<file path="config.mk">
export PLATFORM = ihp-sg13g2
export DESIGN_NAME = mem_port_arbiter
export DESIGN_NICKNAME = d
export VERILOG_FILES = /design/src/rtl/mem_port_arbiter.sv
export SDC_FILE = /design/constraint.sdc
export NUM_CORES = 1
export LEC_CHECK = 0
export ABC_AREA = 1
export BUFFER_PORTS_ARGS = -buffer_cell sg13g2_buf_2
export CAP_MARGIN = 0
export CORE_ASPECT_RATIO = 0.5
export CORE_UTILIZATION = 42
export CTS_CLUSTER_DIAMETER = 100
export DETAILED_ROUTE_END_ITERATION = 8
export HOLD_SLACK_MARGIN = 0.05
export PLACE_DENSITY = 0.84
export SLEW_MARGIN = 15
export SYNTH_ARGS = -nofsm -noshare
export SYNTH_HDL_FRONTEND = slang
export SYNTH_SLANG_ARGS = --single-unit
</file>
<file path="constraint.sdc">
create_clock -name clk -period 1.5 [get_ports clk]
set_input_delay 0.3 -clock clk [delete_from_list [all_inputs] [get_ports clk]]
set_output_delay 0.3 -clock clk [all_outputs]
set_load 0.01 [all_outputs]
</file>
<file path="src/rtl/mem_port_arbiter.sv">
// -----------------------------------------------------------------------------
// mem_port_arbiter
//
// Shares one burst-oriented backing-memory channel between the instruction
// cache (port 0) and the data cache (port 1).
//   - Round-robin grant in IDLE; a line read occupies the channel for a single
//     accepted cycle, so the next grant can happen on the following cycle.
//   - A write burst of NUM_BEATS beats is locked to its owner until the last
//     beat has been accepted.
//   - Each port may have one outstanding line read. Response beats are matched
//     on line address and steered to every port waiting on that line; a beat
//     that matches nothing is dropped and flagged on resp_err.
//
// Ports
//   clk, rst                 clock (rising edge), asynchronous active-low reset
//   p0_* / p1_*              requester side: addr, read, write, wdata in;
//                            ready, raddr, rdata, rvalid out
//   mem_addr/read/write/wdata  forwarded request to memory
//   mem_ready                memory accepts the forwarded request
//   mem_raddr/rdata/rvalid   memory read response
//   resp_err                 one-cycle pulse: response beat matched no port
// -----------------------------------------------------------------------------
module mem_port_arbiter #(
  parameter int ADDR_W    = 32,
  parameter int DATA_W    = 64,
  parameter int NUM_BEATS = 4
) (
  input  logic              clk,
  input  logic              rst,

  input  logic [ADDR_W-1:0] p0_addr,
  input  logic              p0_read,
  input  logic              p0_write,
  input  logic [DATA_W-1:0] p0_wdata,
  output logic              p0_ready,
  output logic [ADDR_W-1:0] p0_raddr,
  output logic [DATA_W-1:0] p0_rdata,
  output logic              p0_rvalid,

  input  logic [ADDR_W-1:0] p1_addr,
  input  logic              p1_read,
  input  logic              p1_write,
  input  logic [DATA_W-1:0] p1_wdata,
  output logic              p1_ready,
  output logic [ADDR_W-1:0] p1_raddr,
  output logic [DATA_W-1:0] p1_rdata,
  output logic              p1_rvalid,

  output logic [ADDR_W-1:0] mem_addr,
  output logic              mem_read,
  output logic              mem_write,
  output logic [DATA_W-1:0] mem_wdata,
  input  logic              mem_ready,
  input  logic [ADDR_W-1:0] mem_raddr,
  input  logic [DATA_W-1:0] mem_rdata,
  input  logic              mem_rvalid,

  output logic              resp_err
);

  localparam int BW = (NUM_BEATS > 1) ? $clog2(NUM_BEATS) : 1;
  localparam logic [BW-1:0]     LAST_BEAT = BW'(NUM_BEATS - 1);
  // Line address: the low 5 address bits select a byte within the line.
  localparam logic [ADDR_W-1:0] LINE_MASK = ~ADDR_W'(32'h1F);

  localparam logic [0:0] IDLE     = 1'b0;
  localparam logic [0:0] WR_BURST = 1'b1;

  // ---------------------------------------------------------------------------
  // State
  // ---------------------------------------------------------------------------
  logic [0:0]        state;
  logic              owner;      // port holding the write burst
  logic              prio;       // port that wins a tie in IDLE
  logic [BW-1:0]     wbeat;      // beats already accepted in the burst
  logic [1:0]        pend_rd;    // outstanding line read per port
  logic [ADDR_W-1:0] pend_addr [2];
  logic [BW-1:0]     rbeat     [2];

  // ---------------------------------------------------------------------------
  // Request side (combinational, zero-cycle)
  // ---------------------------------------------------------------------------
  logic [1:0]        req_rd;
  logic [1:0]        req_wr;
  logic [ADDR_W-1:0] req_addr [2];
  logic [1:0]        elig;
  logic              gnt_valid;
  logic              gnt;
  logic              gnt_rd;
  logic              gnt_wr;
  logic              fire;

  assign req_rd      = {p1_read, p0_read};
  assign req_wr      = {p1_write, p0_write};
  assign req_addr[0] = p0_addr;
  assign req_addr[1] = p1_addr;

  // A port whose line read is still outstanding may not issue another read,
  // but it may still write.
  assign elig = req_wr | (req_rd & ~pend_rd);

  // NOTE: every variable assigned in this block gets a default first, so no
  // path leaves it unassigned and no latch is inferred.
  always_comb begin
    gnt_valid = 1'b0;
    gnt       = 1'b0;
    if (state == WR_BURST) begin
      gnt_valid = 1'b1;
      gnt       = owner;
    end else if (elig == 2'b11) begin
      gnt_valid = 1'b1;
      gnt       = prio;
    end else if (elig[1]) begin
      gnt_valid = 1'b1;
      gnt       = 1'b1;
    end else if (elig[0]) begin
      gnt_valid = 1'b1;
      gnt       = 1'b0;
    end
  end

  assign gnt_rd = req_rd[gnt];
  assign gnt_wr = req_wr[gnt];

  // Strobes are gated with rst so they drop the instant reset asserts, even
  // though the requesters may still be driving their request lines.
  // Write wins over read on the granted port; reads are never forwarded while
  // a burst owns the channel.
  assign mem_write = rst & gnt_valid & gnt_wr;
  assign mem_read  = rst & gnt_valid & (state == IDLE) & gnt_rd & ~gnt_wr;
  assign mem_addr  = req_addr[gnt];
  assign mem_wdata = gnt ? p1_wdata : p0_wdata;

  assign p0_ready  = rst & gnt_valid & ~gnt & mem_ready;
  assign p1_ready  = rst & gnt_valid &  gnt & mem_ready;

  assign fire      = (mem_read | mem_write) & mem_ready;

  // ---------------------------------------------------------------------------
  // Response side (combinational steering)
  // ---------------------------------------------------------------------------
  logic [1:0] match;

  assign match[0] = mem_rvalid & pend_rd[0] & (mem_raddr == pend_addr[0]);
  assign match[1] = mem_rvalid & pend_rd[1] & (mem_raddr == pend_addr[1]);

  assign p0_raddr  = mem_raddr;
  assign p1_raddr  = mem_raddr;
  assign p0_rdata  = mem_rdata;
  assign p1_rdata  = mem_rdata;
  assign p0_rvalid = rst & match[0];
  assign p1_rvalid = rst & match[1];
  assign resp_err  = rst & mem_rvalid & ~(|match);

  // ---------------------------------------------------------------------------
  // Sequential update
  // ---------------------------------------------------------------------------
  // NOTE: state is updated with non-blocking assignments only, so every read
  // of state in this block sees the value from before the clock edge.
  always_ff @(posedge clk or negedge rst) begin
    if (!rst) begin
      state   <= IDLE;
      owner   <= 1'b0;
      prio    <= 1'b0;
      wbeat   <= '0;
      pend_rd <= '0;
      // NOTE: the per-port address/beat arrays are only two entries of flops,
      // not a RAM, so they are reset alongside the rest of the state.
      for (int p = 0; p < 2; p++) begin
        pend_addr[p] <= '0;
        rbeat[p]     <= '0;
      end
    end else begin
      // Request acceptance. A read fire needs ~pend_rd[gnt] and a response
      // clear needs pend_rd[p], so the two never touch the same port at once.
      if (fire) begin
        if (state == IDLE) begin
          if (mem_write) begin
            state <= WR_BURST;
            owner <= gnt;
            wbeat <= BW'(1);
          end else begin
            pend_rd[gnt]   <= 1'b1;
            pend_addr[gnt] <= req_addr[gnt] & LINE_MASK;
            rbeat[gnt]     <= '0;
            prio           <= ~gnt;
          end
        end else begin
          if (wbeat == LAST_BEAT) begin
            state <= IDLE;
            prio  <= ~owner;
            wbeat <= '0;
          end else begin
            wbeat <= wbeat + 1'b1;
          end
        end
      end

      // Response beats are counted in any state, including mid-burst.
      for (int p = 0; p < 2; p++) begin
        if (match[p]) begin
          rbeat[p] <= rbeat[p] + 1'b1;
          if (rbeat[p] == LAST_BEAT) pend_rd[p] <= 1'b0;
        end
      end
    end
  end

endmodule

</file>
<file path="ihp-sg13g2_excerpts/config.mk">
# Some lines of ihp-sg13g2/config.mk
# The design's config.mk overrides what is set with ?=.
export DONT_USE_CELLS += \
sg13g2_lgcp_1 \
sg13g2_sighold \
sg13g2_slgcp_1 \
sg13g2_dfrbp_2
export IO_PLACER_V ?= Metal2
export IO_PLACER_H ?= Metal3
export MIN_ROUTING_LAYER    ?= Metal2
export MAX_ROUTING_LAYER    ?= Metal5
</file>
<file path="ihp-sg13g2_excerpts/tech.lef">
# Some lines of ihp-sg13g2/lef/sg13g2_tech.lef
LAYER Metal1
  TYPE ROUTING ;
  DIRECTION HORIZONTAL ;
  PITCH 0.42 ;
  WIDTH 0.16 ;
END Metal1
LAYER Metal2
  TYPE ROUTING ;
  DIRECTION VERTICAL ;
  PITCH 0.48 ;
  WIDTH 0.20 ;
END Metal2
LAYER Metal3
  TYPE ROUTING ;
  DIRECTION HORIZONTAL ;
  PITCH 0.42 ;
  WIDTH 0.20 ;
END Metal3
LAYER Metal4
  TYPE ROUTING ;
  DIRECTION VERTICAL ;
  PITCH 0.48 ;
  WIDTH 0.20 ;
END Metal4
LAYER Metal5
  TYPE ROUTING ;
  DIRECTION HORIZONTAL ;
  PITCH 0.42 ;
  WIDTH 0.20 ;
END Metal5
# Some lines of ihp-sg13g2/lef/sg13g2_stdcell.lef
SITE CoreSite
  CLASS CORE ;
  SIZE 0.48 BY 3.78 ;
END CoreSite
</file>
<file path="ihp-sg13g2_excerpts/setRC.tcl">
# Some lines of ihp-sg13g2/setRC.tcl
# Resistance in kohm and capacitance in pF, per um of wire. Final timing uses extracted values instead.
set_layer_rc -layer Metal2 -resistance 2.53519E-03 -capacitance 1.69121E-04
set_layer_rc -layer Metal3 -resistance 1.54329E-03 -capacitance 1.82832E-04
set_layer_rc -layer Metal4 -resistance 6.31424E-04 -capacitance 1.66454E-04
set_layer_rc -layer Metal5 -resistance 6.84051E-04 -capacitance 8.57431E-05
set_wire_rc -signal -resistance 2.07259E-03 -capacitance 1.73072E-04
set_wire_rc -clock -resistance 2.48603E-03 -capacitance 1.44812E-04
</file>
<file path="ihp-sg13g2_excerpts/cells.lib">
/* An excerpt, not the whole library; the values are those that the flow read. It holds, for a
   selection of cell families, the type with the most total area after synthesis of run 1. It also
   covers part of the worst setup path after layout of run 1. Some of that path's arcs have their
   delay table, in full. Further tables are examples, with their first few index points only.
   Everything else is left out. */
/* ihp-sg13g2/lib/sg13g2_stdcell_typ_1p20V_25C.lib */
library (sg13g2_stdcell_typ_1p20V_25C) {
  delay_model : table_lookup;
  capacitive_load_unit (1,pf);
  leakage_power_unit : "1pW";
  time_unit : "1ns";
  voltage_unit : "1V";
  nom_temperature : 25;
  nom_voltage : 1.2;
  operating_conditions (sg13g2_stdcell_typ_1p20V_25C) {
    process : 1;
    temperature : 25;
    voltage : 1.2;
  }
  lu_table_template (TIMING_DELAY_7x7ds1) {
    variable_1 : input_net_transition;
    variable_2 : total_output_net_capacitance;
  }
  power_lut_template (passive_POWER_7x1ds1) {
    variable_1 : input_transition_time;
  }
  cell (sg13g2_a21oi_2) {
    area : 14.5152;
    pin (Y) {
      direction : "output";
      function : "!((A1*A2)+B1)";
      timing () {
        related_pin : "A1";
        timing_sense : negative_unate;
        timing_type : combinational;
        cell_rise (TIMING_DELAY_7x7ds1) {
          index_1 ("0.0186, 0.0966, 0.174, 0.3294, 0.6408, 1.263, 2.5074");
          index_2 ("0.001, 0.0468, 0.078, 0.1296, 0.216, 0.36, 0.6");
          values ( \
            "0.0426892, 0.17852, 0.269002, 0.418546, 0.668609, 1.08553, 1.78121", \
            "0.0672979, 0.210893, 0.301835, 0.45173, 0.702437, 1.11971, 1.81559", \
            "0.0802396, 0.238021, 0.330107, 0.480263, 0.7311, 1.14825, 1.84389", \
            "0.0951889, 0.285704, 0.384, 0.537452, 0.789222, 1.20678, 1.90207", \
            "0.110399, 0.361723, 0.476112, 0.64425, 0.905577, 1.32634, 2.02224", \
            "0.124845, 0.46811, 0.612654, 0.813549, 1.10723, 1.55231, 2.25791", \
            "0.1438, 0.608124, 0.804323, 1.06648, 1.4228, 1.93615, 2.69882" \
          );
        }
      }
    }
    pin (A1) {
      direction : "input";
      capacitance : 0.00581304;
      rise_capacitance : 0.00575811;
      fall_capacitance : 0.00586796;
    }
    pin (A2) {
      direction : "input";
      capacitance : 0.00608028;
      rise_capacitance : 0.00617136;
      fall_capacitance : 0.0059892;
    }
    pin (B1) {
      direction : "input";
      capacitance : 0.00564011;
      rise_capacitance : 0.00578165;
      fall_capacitance : 0.00549856;
    }
  }
  cell (sg13g2_buf_1) {
    area : 7.2576;
    cell_leakage_power : 110.317;
    pin (X) {
      direction : "output";
      function : "A";
    }
    pin (A) {
      direction : "input";
      capacitance : 0.00226339;
      rise_capacitance : 0.00229273;
      fall_capacitance : 0.00223405;
    }
  }
  cell (sg13g2_dfrbpq_1) {
    area : 48.9888;
    cell_leakage_power : 510.516;
    pin (Q) {
      direction : "output";
      function : "IQ";
    }
    pin (CLK) {
      direction : "input";
      capacitance : 0.00276968;
      rise_capacitance : 0.00296935;
      fall_capacitance : 0.00253673;
      internal_power () {
        rise_power (passive_POWER_7x1ds1) {
          index_1 ("0.0186, 0.0966");
          values ( \
            "0.0110468, 0.0106605" \
          );
        }
      }
    }
    pin (D) {
      direction : "input";
      capacitance : 0.00141962;
      rise_capacitance : 0.00140953;
      fall_capacitance : 0.00142972;
    }
    pin (RESET_B) {
      direction : "input";
      capacitance : 0.00508666;
      rise_capacitance : 0.00509659;
      fall_capacitance : 0.00507838;
    }
    ff (IQ,IQN) {
      clear : "RESET_B'";
      clocked_on : "CLK";
      next_state : "D";
    }
  }
  cell (sg13g2_mux2_1) {
    area : 18.144;
    cell_leakage_power : 246.339;
    pin (X) {
      direction : "output";
      function : "(!S*A0)+(S*A1)";
    }
    pin (A0) {
      direction : "input";
      capacitance : 0.00278055;
      rise_capacitance : 0.00282301;
      fall_capacitance : 0.00273808;
    }
    pin (A1) {
      direction : "input";
      capacitance : 0.00288461;
      rise_capacitance : 0.0029269;
      fall_capacitance : 0.00284232;
    }
    pin (S) {
      direction : "input";
      capacitance : 0.00505031;
      rise_capacitance : 0.00509659;
      fall_capacitance : 0.00500403;
    }
  }
  cell (sg13g2_nand2_1) {
    area : 7.2576;
    cell_leakage_power : 81.2456;
    pin (Y) {
      direction : "output";
      function : "!(A*B)";
    }
    pin (A) {
      direction : "input";
      capacitance : 0.00288593;
      rise_capacitance : 0.00292764;
      fall_capacitance : 0.00284422;
    }
    pin (B) {
      direction : "input";
      capacitance : 0.00297812;
      rise_capacitance : 0.00309603;
      fall_capacitance : 0.0028602;
    }
  }
  cell (sg13g2_nand2_2) {
    area : 10.8864;
    pin (Y) {
      direction : "output";
      function : "!(A*B)";
      timing () {
        related_pin : "A";
        timing_sense : negative_unate;
        timing_type : combinational;
        cell_rise (TIMING_DELAY_7x7ds1) {
          index_1 ("0.0186, 0.0966, 0.174, 0.3294, 0.6408, 1.263, 2.5074");
          index_2 ("0.001, 0.0468, 0.078, 0.1296, 0.216, 0.36, 0.6");
          values ( \
            "0.0204448, 0.0866931, 0.130066, 0.201709, 0.321519, 0.521535, 0.854174", \
            "0.0389719, 0.129352, 0.17423, 0.246253, 0.366263, 0.566894, 0.898911", \
            "0.0479238, 0.162963, 0.213153, 0.287989, 0.408361, 0.608127, 0.94122", \
            "0.0586559, 0.215349, 0.278572, 0.365618, 0.493871, 0.696396, 1.0294", \
            "0.0700427, 0.290943, 0.376267, 0.490198, 0.644725, 0.866484, 1.20814", \
            "0.0791267, 0.387389, 0.510154, 0.665455, 0.870482, 1.14542, 1.53377", \
            "0.0791996, 0.503868, 0.678895, 0.90381, 1.19155, 1.56492, 2.05927" \
          );
        }
      }
    }
    pin (A) {
      direction : "input";
      capacitance : 0.00559162;
      rise_capacitance : 0.00568422;
      fall_capacitance : 0.00549903;
    }
    pin (B) {
      direction : "input";
      capacitance : 0.00571313;
      rise_capacitance : 0.00595231;
      fall_capacitance : 0.00547395;
    }
  }
}
</file>
## The excerpt's cells in the synthesized netlist of run 1

Instances and area:

| library cell | number | area of all instances (um^2) |
|---|---|---|
| dfrbpq_1 | 65 | 3184.3 |
| mux2_1 | 80 | 1451.5 |
| buf_1 | 194 | 1408.0 |
| nand2_1 | 144 | 1045.1 |
| nand2_2 | 9 | 98.0 |
| a21oi_2 | 1 | 14.5 |
| other types (22) | 427 | 3697.4 |
| total | 920 | 10898.8 |

## Worst setup path after layout of run 1, arc by arc

Loads are pin plus wire capacitance. Wire resistance can move a delay away from a plain table lookup.

- Kind: reg2reg
- Clock arrival at the launching flip-flop: 0.2956 ns

Arc by arc:

| library cell | arc | edges | input wire delay (ns) | input transition (ns) | output load (pF) | arc delay (ns) | arrival at the output (ns) |
|---|---|---|---|---|---|---|---|
| dfrbpq_2 | CLK->Q | rise->fall | 0.0000 | 0.0304 | 0.0135 | 0.1894 | 0.4850 |
| inv_2 | A->Y | fall->rise | 0.0003 | 0.0338 | 0.0142 | 0.0415 | 0.5268 |
| nand2_2 | A->Y | rise->fall | 0.0001 | 0.0374 | 0.0162 | 0.0676 | 0.5946 |
| a21oi_2 | A1->Y | fall->rise | 0.0002 | 0.0604 | 0.0148 | 0.0980 | 0.6928 |
| nand2_2 | A->Y | rise->fall | 0.0003 | 0.0913 | 0.0199 | 0.0964 | 0.7896 |
| nand2_2 | A->Y | fall->rise | 0.0005 | 0.0791 | 0.0199 | 0.0698 | 0.8599 |
| buf_8 | A->X | rise->rise | 0.0001 | 0.0609 | 0.0622 | 0.0997 | 0.9597 |
| buf_8 | A->X | rise->rise | 0.0022 | 0.0443 | 0.0223 | 0.0765 | 1.0384 |
| nand2_2 | A->Y | rise->fall | 0.0008 | 0.0253 | 0.0091 | 0.0476 | 1.0868 |
| nand2_2 | B->Y | fall->rise | 0.0001 | 0.0431 | 0.0150 | 0.0540 | 1.1410 |
| buf_2 | A->X | rise->rise | 0.0002 | 0.0555 | 0.0171 | 0.0985 | 1.2398 |
| nand3_1 | A->Y | rise->fall | 0.0001 | 0.0460 | 0.0159 | 0.1463 | 1.3862 |
| nor2_2 | A->Y | fall->rise | 0.0003 | 0.1516 | 0.0209 | 0.1444 | 1.5309 |
| buf_8 | A->X | rise->rise | 0.0004 | 0.1133 | 0.0607 | 0.1223 | 1.6536 |
| buf_1 | A->X | rise->rise | 0.0010 | 0.0452 | 0.0139 | 0.0988 | 1.7534 |
| buf_8 | A->X | rise->rise | 0.0002 | 0.0649 | 0.0440 | 0.0948 | 1.8485 |
| nand2_1 | A->Y | rise->fall | 0.0015 | 0.0359 | 0.0082 | 0.0665 | 1.9165 |
| o21ai_1 | B1->Y | fall->rise | 0.0001 | 0.0587 | 0.0061 | 0.0584 | 1.9750 |

- Arrival time: 1.9750 ns
- Required time: 1.6588 ns
- Setup slack: -0.3162 ns

==> results.md, run 1 <==
* Status: finished with violations
* Failing checks: max-fanout violations, negative setup slack
* Post-CTS Hold Fix Bufs at 0
* Cells after synthesis at between 900 and 1000
* Relative slew slack at roughly 87%
* Final WL at 58900 µm
* Global route overflow at 0
* Fmax at 551 MHz
* Tmin final at around 1800 ps
* Vias at ~9600
* # fillers at 980
* Post-synthesis xor/xnor area fraction at just under 5%
* Worst Slack Setup Final at -316 ps
* GRT Util Overall at between 10% and 20%
* Placement Rows at 29
* CP required at about 1700 ps
* Total CTS buffers at 17
* WS Path Type: reg -> reg
* Peak VDD IR at approximately 19000 µV
* CTS tree: done
* H-tree levels at 4
* Storage cell area at between 0.003 and 0.004 mm²
* Die Area at 0.0391 mm²
* Endpoints failing setup at ~170
* Post-route clock period utilization at 121%
* CTS Root Cell: buf_8
* Placer Congestion at 0.688
* Top-area cell type share of the netlist area at 29.2%
* CTS max path bufs at 2
* DRC at 0
* I/O pin count at approximately 600
* RSZ-0062 raised after global routing: true
* Final HPWL DP at ~39000 µm
* Initial antenna violation count at 0
* Area of the multi-input gates at roughly 0.0059 mm²
* N_diodes at 0
* Seq/Total Area, Yosys at roughly 29%
* CP Capture Type: flip-flop
* Biggest area consumer among synthesized cells: dfrbpq_1
* DIE HEIGHT at around 150 µm
* Clock skew at 4.21 ps
* Tap cells at 0
* Hold crit path type: in -> reg
* Reg clk slew, reported paths at about 30 ps
* DP Worst Slack at -89.3 ps
* Largest net degree at the start of global routing at 17
* Core Area at 0.0249 mm²
* Vias per cell at around 7
* Syn_nets at roughly 1200
* R2r setup slk at -320 ps
* Yosys Warn Count at 1
* First-pass GRT wire length at 70200 µm
* Clk sinks at 65
* Compound-Gate Fraction of Synth Area at 8.82%
* Most numerous cell in the Yosys netlist: buf_1
* Final hold violation count at 0
* Mapped Area at between 0.01 and 0.015 mm²
* Largest family of logic cells by synthesized area: simple AND/OR/NAND/NOR gates
* Top post-synthesis cells by area: dfrbpq_1 29%, mux2_1 13%, buf_1 13%, nand2_1 9.6%, nor2_1 7.0%
* Commonest cells post-synth: 194 x buf_1, 144 x nand2_1, 105 x nor2_1
* Simple-Gate Fraction of Synth Area at a little under a quarter
* Initial Util at 43.7%
* Worst-Margin Slew at around 320 ps
* Top FF cell, synth: dfrbpq_1
* DR WL/cell at 42.3 µm
* Area Overhead vs Synth at 59.5%
* Netlist cell types at 28
* Clock latency on the worst-skew pair at roughly 300 ps
* Drt first pass iters at 6
* Initial drt markers at about 1400
* Setup crit start kind: flip-flop
* Port bufs at 398
* Vias in the first global route at approximately 8200
* Seq cells post-synth at 65
* Mean Syn Cell Area at 11.8 µm²
* Ratio of cells with drive above 1 in the final layout at ~45%
* Cell total after placement at 1240
* CP arrival at roughly 2000 ps
* Max-fanout violation count at 1
* Post-DRT Antenna Nets at 0
* Die X at ~260 µm
* Total power at 14.5 mW
* Nets@finish at 1677
* P per Cell Area at roughly 830 mW/mm²
* Maximum fanout along the worst path at 8
* Max-Cap Viols at 0
* Static Leak at just under 700 nW
* Non-Filler Instances at 1394
* Fin. max-slew vios at 0
* Final Util at a little over two thirds
* Mux cell area share after synthesis at about an eighth
[metrics by stage]
stage / setup TNS (ps) / hold slack, ps / instance area (µm²)
6_report: -32630 / 222 / 17400
5_1_grt: -39120 / 210 / 17400
4_1_cts: -7660 / 206 / 16400
3_5_place_dp: -1410 / 287 / 14200
3_3_place_gp: -130 / 271 / 14200
2_1_floorplan: 0 / 262 / 10900
[area by class of cell]
cell class	count	area share [%]
Multi-Input combinational cell	545	34.2
Inverter	93	2.97
Sequential cell	65	18.4
Timing Repair Buffer	659	39.6
Clock buffer	17	4.31
Clock inverter	15	0.470
[registers in the layout (all words and copies together), names as in the netlist]
signal     flops
owner          1
prio           1
state          1
pend_rd        2
wbeat          2
rbeat          4
pend_addr     54
[metal layers]
layer / vias to the layer above / track usage (%) / wire length [µm]
Metal1: 3719 / - / -
Metal2: 4458 / 44.2 / 26700
Metal3: 1278 / 20.9 / 20400
Metal4: 107 / 3.59 / 11200
Metal5: - / 0 / 636
[power breakdown]
part / total (mW) / switching (mW) / internal [mW]
combinational: 8.32 / 3.94 / 4.37
sequential: 3.78 / 0.444 / 3.34
clock: 2.40 / 0.771 / 1.63
[layout by cell type, fill, tap and decap left out]
cell type / n
a21oi_1: 20
nand2_1: 113
dfrbpq_2: 12
inv_1: 104
a22oi_1: 8
inv_2: 3
inv_4: 1
nand2b_2: 1
nand2b_1: 4
nor2b_1: 9
nor3_1: 4
nand3_1: 20
xor2_1: 4
and2_1: 3
mux2_1: 80
buf_2: 415
nor4_2: 1
nand3b_1: 1
buf_1: 183
nand4_1: 9
nor2_2: 41
nor3_2: 8
o21ai_1: 52
nand2_2: 40
dfrbpq_1: 53
a21oi_2: 21
a21o_1: 2
buf_4: 9
xnor2_1: 33
nor2_1: 66
nor2b_2: 5
buf_16: 36
buf_8: 33
[path summary, 6_finish.rpt]
| kind | depth (start not counted) | end | startpoint |
|---|---|---|---|
| worst max-delay path | 17 | pend_addr[56] | pend_rd[1] |
| worst min-delay path | 3 | pend_addr[29] | p1_addr[29] |
| worst max register to register | 17 | pend_addr[56] | pend_rd[1] |
| min in group asynchronous | 2 | pend_addr[17] | rst |
| worst min register to register | 2 | pend_addr[29] | pend_addr[29] |
| max in group asynchronous | 4 | pend_addr[47] | rst |
[timing repair]
action | CTS | global route
setup buffers | 89 | 53
endpoints found under the hold margin | 0 | 0
pin swaps | 20 | 33
gates resized for setup | 102 | 111
setup endpoints to repair | 103 | 168
[kinds of logic after synthesis]
group | after synthesis
and+or+nand+nor | 325
AOI/OAI and AO/OA | 103
buffers and inverters | 310
xor gates and xnor gates | 37
DFF | 65
muxes | 80
[critical path: stages, from the launching register on]
cell and delay [ps]:
dfrbpq_2 190, inv_2 40, nand2_2 70, a21oi_2 100, nand2_2 100, nand2_2 70, buf_8 100, buf_8 80
nand2_2 50, nand2_2 50, buf_2 100, nand3_1 150, nor2_2 140, buf_8 120, buf_1 100, buf_8 90
nand2_1 70, o21ai_1 60
No activity file was read; power rests on OpenSTA's default activity.
==> run 2: changes to the inputs <==
- ABC_AREA: 1 -> unset
- CORE_AREA: unset -> 18 18 187 190
- CORE_ASPECT_RATIO: 0.5 -> unset
- CORE_UTILIZATION: 42 -> unset
- CTS_BUF_LIST: unset -> sg13g2_buf_8
- DIE_AREA: unset -> 0 0 205 208
- PLACE_DENSITY: 0.84 -> 0.72
==> results.md, run 2 <==
* Global route overflow at 0
* Commonest cells post-synth: 194 x buf_1, 152 x mux2_1, 65 x dfrbpq_1
* Biggest area consumer among synthesized cells: dfrbpq_1
* Top-area cell type share of the netlist area at approximately 34%
* Most numerous cell in the Yosys netlist: buf_1
* Tap cells at 0
* H-tree levels at 4
* Reg clk slew, reported paths at about 30 ps
* Port bufs at 398
* DIE HEIGHT at 208 µm
* Critical path cell sequence: nand2b_1, a21oi_2, o21ai_1, buf_8, mux2_2, nor3_2, and2_1, buf_2
* Commonest non-fill, non-tap cells in the layout: 411 x buf_2, 152 x mux2_1, 120 x buf_1
* CP required at roughly 1200 ps
* Mean Syn Cell Area at ~16 µm²
* Ratio of cells with drive above 1 in the final layout at 51.2%
* Clock skew at roughly 2.5 ps
* TNS Setup at -8780 ps
* Die X at around 210 µm
* N_diodes at 0
* Post-DRT Antenna Nets at 0
* CP arrival at 1360 ps
* Total CTS buffers at 17
* Placer Congestion at 0.617
* Initial Util at between 30 and 40%
* Final HPWL DP at slightly below 30000 µm
* Most common cell after layout, fill and taps aside: buf_2
* Post-route clock period utilization at 110%
* RSZ-0062 raised after global routing: true
* CTS Root Cell: buf_8
* Final Util at 48.9%
* Hold crit path type: in -> reg
* Seq cells post-synth at 65
* CP max stage cell: dfrbpq_2
* Biggest register: pend_addr
* Vias in the first global route at approximately 5500
* Relative slew slack at about 90%
* Top post-synthesis cells by area: dfrbpq_1 34%, mux2_1 30%, buf_1 15%, xor2_1 8.4%, nor4_1 1.7%
* DR WL/cell at 34.7 µm
* Peak VDD IR at between 7000 and 8000 µV
* Initial drt markers at ~180
* Placement Rows at 45
* Yosys Warn Count at 1
* Worst Slack Setup Final at -156 ps
* Max-fanout violation count at 1
* Clock latency on the worst-skew pair at between 200 and 250 ps
* Netlist cell types at 29
* Initial antenna violation count at 0
* Clk sinks at 65
* Drt first pass iters at 6
* Seq/Total Area, Yosys at 34.1%
* Worst Reg2Reg Path Length in Cells at 14
* WHS Path Cells at 2
* Largest net degree at the start of global routing at 17
* Die Area at 0.0426 mm²
* Tmin final at 1660 ps
* Final Cell Area at around 0.014 mm²
* Area Overhead vs Synth at 49.8%
* Failing checks: max-fanout violations, negative setup slack
* Max reg flops at 54
* Core Area at approximately 0.029 mm²
* First-pass GRT wire length at between 40000 and 50000 µm
* WS Path Type: reg -> out
* Fin. max-slew vios at 0
* Nets@finish at approximately 1200
* Status: finished with violations
* Mapped Area at 0.00935 mm²
* Worst-Margin Slew at 249 ps
* I/O pin count at 591
* Cells after synthesis at roughly 580
* Placed inst area at ~0.013 mm²
* Final WL at 33400 µm
* P per Cell Area at a little under 800 mW/mm²
* Syn_nets at 871
* CTS tree: done
* Top FF cell, synth: dfrbpq_1
* Top flop regs: pend_addr x54, rbeat x4
* Max-Cap Viols at 0
* Setup crit start kind: flip-flop
* Static Leak at around 1000 nW
* Max incr delay on CP at between 150 and 200 ps
* Maximum fanout along the worst path at 6
* Total power at 10.8 mW
* Fmax at 604 MHz
* Vias at 5217
* Endpoints failing setup at ~110
* CP Capture Type: primary output
* Final hold violation count at 0
* Vias per cell at roughly 5.4
* GRT Util Overall at 9.81%
* DRC at 0
* CTS max path bufs at 2
==> run 2: cell types whose count changed after synthesis, moves of 44 or more <==
cell     delta
xor2_1     +50
mux2_1     +72
nor2_1     -99
inv_1      -83
o21ai_1    -44
nand2_1   -138
==> run 2: cells by family (layout without fill, tap and decap cells) <==
logic type	after synthesis	after routing	share of synthesized area, %
compound gates	19	19	2.04
xor+xnor	54	54	8.39
buf+inv	223	609	19.2
flops	65	65	34.1
mux	153	153	29.7
simple gates	61	61	6.64
==> run 2: routing by layer <==
metal   vias to the layer above  track usage (%)  routed length (µm)
Metal1                     2583                -                   -
Metal2                     2445             22.7               16900
Metal3                      177             15.9               15000
Metal4                       12             1.35                1350
Metal5                        -            0.172                 152
==> run 2: final timing paths <==
kind	start	end	slack [ps]
setup / recovery	pend_rd[0]	mem_read	-160
hold / removal	p1_addr[9]	pend_addr[9]	280
setup reg to reg	pend_rd[0]	pend_addr[43]	-90
hold reg to reg	rbeat[1]	pend_rd[1]	290
max in group asynchronous	rst	pend_addr[30]	540
min in group asynchronous	rst	pend_addr[22]	550
==> run 2: stage by stage <==
| step | hold WS [ps] | instances | worst slack [ps] |
|---|---|---|---|
| floorplan | 253 | 575 | 8.54 |
| global placement | 270 | 887 | -219 |
| detailed placement | 278 | 887 | -217 |
| CTS | 268 | 944 | -139 |
| global route | 255 | 961 | -265 |
| finish | 276 | 961 | -156 |
==> run 2: layout make-up <==
type,instances,area [µm²]
fillers,1625,14700
repair buffers,568,5780
multi-input cells,287,4500
flip-flops and latches,65,3200
clock buffers,17,401
clock inverters,15,81.6
inverters,9,56.2
==> run 2: critical path, delay by kind of cell (launching register included) <==
kind | cells | cell delay (ps)
buffers and inverters | 2 | 230
and+or+nand+nor | 3 | 300
DFF | 1 | 190
muxes | 1 | 190
AOI/OAI and AO/OA | 2 | 230
==> run 2: timing repair <==
item / CTS / global route
resized for setup: 43 / 23
hold buffers: 0 / 0
pin swaps: 9 / 14
setup buffers: 27 / 18
endpoints found under the setup margin: 103 / 142
==> run 2: power breakdown <==
group	total [mW]	internal, mW	switching [mW]
Clock	1.37	0.853	0.517
Combinational	5.79	3.69	2.10
Sequential	3.67	3.36	0.313
Total	10.8	7.90	2.93
==> run 3: changes to the inputs <==
==> constraint.sdc (replaced) <==
create_clock -name clk -period 1.5 [get_ports clk]
set_input_delay 0.075 -clock clk [delete_from_list [all_inputs] [get_ports clk]]
set_output_delay 0.075 -clock clk [all_outputs]
set_load 0.01 [all_outputs]
==> results.md, run 3 (synthesis gave the netlist of run 2 again) <==
* Die Area at roughly 0.043 mm²
* Placer Congestion at approximately 0.61
* Vias per cell at approximately 5.7
* Worst R2R End: pend_addr[14]
* Die X at roughly 200 µm
* Non-Filler Instances at around 870
* Failing checks: max-fanout violations
* Final HPWL DP at 28100 µm
* Clock power frac at 14.0%
* Max reg flops at 54
* Vias at between 4000 and 5000
* Start of the worst register-to-register path: pend_rd[1]
* RSZ-0062 raised after global routing: true
* Initial drt markers at 235
* DRC at 0
* Post-DRT Antenna Nets at 0
* Clk sinks at 65
* Tmin final at between 1000 and 1500 ps
* WS Path Type: reg -> out
* P per Cell Area at ~760 mW/mm²
* Maximum fanout along the worst path at 5
* Hold crit path type: in -> reg
* Drt first pass iters at 6
* Largest net degree at the start of global routing at 17
* H-tree levels at 4
* Peak VDD IR at 13100 µV
* N_diodes at 0
* Max-fanout violation count at 1
* Net Sw Frac at roughly 28%
* CTS max path bufs at 2
* DP Worst Slack at 116 ps
* Cell total after placement at roughly 810
* CP max stage cell: dfrbpq_2
* First-pass GRT wire length at approximately 44000 µm
* Ratio of cells with drive above 1 in the final layout at 53.5%
* Tap cells at 0
* Core Area at about 0.029 mm²
* Port bufs at between 300 and 400
* Internal power at between 7 and 8 mW
* Total CTS buffers at 17
* Setup crit start kind: flip-flop
* Clock skew at 3.80 ps
* Comb pwr share at about half
* Top flop regs: pend_addr x54, rbeat x4
* Relative slew slack at 90.7%
* Worst Reg2Reg Path Length in Cells at 9
* Fin. max-slew vios at 0
* Reg clk slew, reported paths at around 30 ps
* Final Cell Area at 0.0129 mm²
* I/O pin count at 591
* Nets@finish at 1148
* Worst Slack Setup Final at around 27 ps
* Fmax at between 600 and 700 MHz
* Placed inst area at between 0.01 and 0.015 mm²
* Critical Path End: mem_read
* CP required at roughly 1400 ps
* R2r setup slk at 90 ps
* Area Overhead vs Synth at 37.8%
* Most common cell after layout, fill and taps aside: buf_2
* Max-Cap Viols at 0
* Max incr delay on CP at about 190 ps
* Placement Rows at 45
* Worst-Margin Slew at ~230 ps
* CTS tree: done
* Global route overflow at 0
* DIE HEIGHT at about 210 µm
* CTS Root Cell: buf_8
* Register share of total power at a little under two fifths
* Vias in the first global route at around 5300
* Initial Util at between 30 and 40%
* DR WL/cell at around 38 µm
* CP arrival at around 1400 ps
* Endpoints failing setup at 0
* CP Capture Type: primary output
* Post-route clock period utilization at a little over nine tenths
* Final hold violation count at 0
* Biggest register: pend_addr
* Commonest non-fill, non-tap cells in the layout: 403 x buf_2, 150 x mux2_1, 62 x dfrbpq_1
* GRT Util Overall at approximately a tenth
* Setup crit start: pend_rd[1]
* Static Leak at roughly 1100 nW
* Status: finished with violations
* Clock latency on the worst-skew pair at between 200 and 250 ps
* Initial antenna violation count at 0
* Final WL at approximately 33000 µm
* Psw at roughly 2.7 mW
* Critical path cell sequence: nor2b_2, o21ai_1, o21ai_1, buf_8, buf_8, mux2_2, nor3_2, and2_1, buf_2
run 3: cell types whose count changed in the layout (fill, tap and decap cells not counted), moves of 3 or more:
cell | previous run | this run
dfrbpq_2 | 6 | 3
buf_16 | 16 | 3
dfrbpq_1 | 59 | 62
dlygate4sd3_1 | 0 | 16
buf_1 | 120 | 31
buf_2 | 411 | 403
run 3: per-layer routing:
metal	GRT usage (%)	routed length, µm
Metal2	22.4	16200
Metal3	15.8	15000
Metal4	1.37	1430
Metal5	0.172	158
run 3: what timing repair did:
action                                 in CTS  in global routing
setup endpoints to repair                  55                 79
hold buffers                               11                  5
resized for setup                          19                 27
setup buffers                               4                  7
endpoints found under the hold margin      11                  5
cloned                                      0                  0
pin swaps                                   1                  5
run 3: worst min-delay path by stage:
stage / start / endpoint / slack [ps] / cells past startpoint
after floorplan: rst / owner / 170 / 0
after global placement: mem_rdata[55] / p0_rdata[55] / 150 / 0
after detailed placement: mem_rdata[55] / p0_rdata[55] / 150 / 0
after CTS: p1_addr[26] / pend_addr[26] / 50 / 2
after global routing: p1_addr[29] / pend_addr[29] / 50 / 2
final: p1_addr[15] / pend_addr[15] / 70 / 2
run 3: layout make-up:
class,instances,area [µm²]
fillers,1697,15800
multi-input cells,287,4470
repair buffers,472,4680
flip-flops and latches,65,3190
clock buffers,17,401
clock inverters,15,81.6
inverters,9,54.4
run 3: worst max-delay path: cells and delay by family, from the launching register on:
family | cells | cell delay [ps]
buffers and inverters | 3 | 290
and+or+nand+nor | 3 | 290
AOI/OAI and AO/OA | 2 | 220
DFF | 1 | 190
muxes | 1 | 190
run 3: per-stage QoR:
stage | power (mW) | hold WS [ps] | setup TNS [ps] | util [%]
after floorplan | 6.40 | 172 | 0 | -
after global placement | 7.78 | 150 | 0 | 40.8
after detailed placement | 7.82 | 150 | 0 | 40.8
after CTS | 9.43 | 52.1 | -0.737 | 43.6
after global routing | 10.2 | 51.7 | -136 | 44.9
final | 9.74 | 65.1 | 0 | 44.9
run 3: power by group through the flow:
stage                     clock [mW]  sequential, mW  combinational [mW]
after global placement             0            3.67                4.10
final                           1.36            3.67                4.71
after CTS                       1.38            3.68                4.38
after floorplan                    0            3.59                2.81
after detailed placement           0            3.69                4.13
after global routing            1.46            3.73                5.02
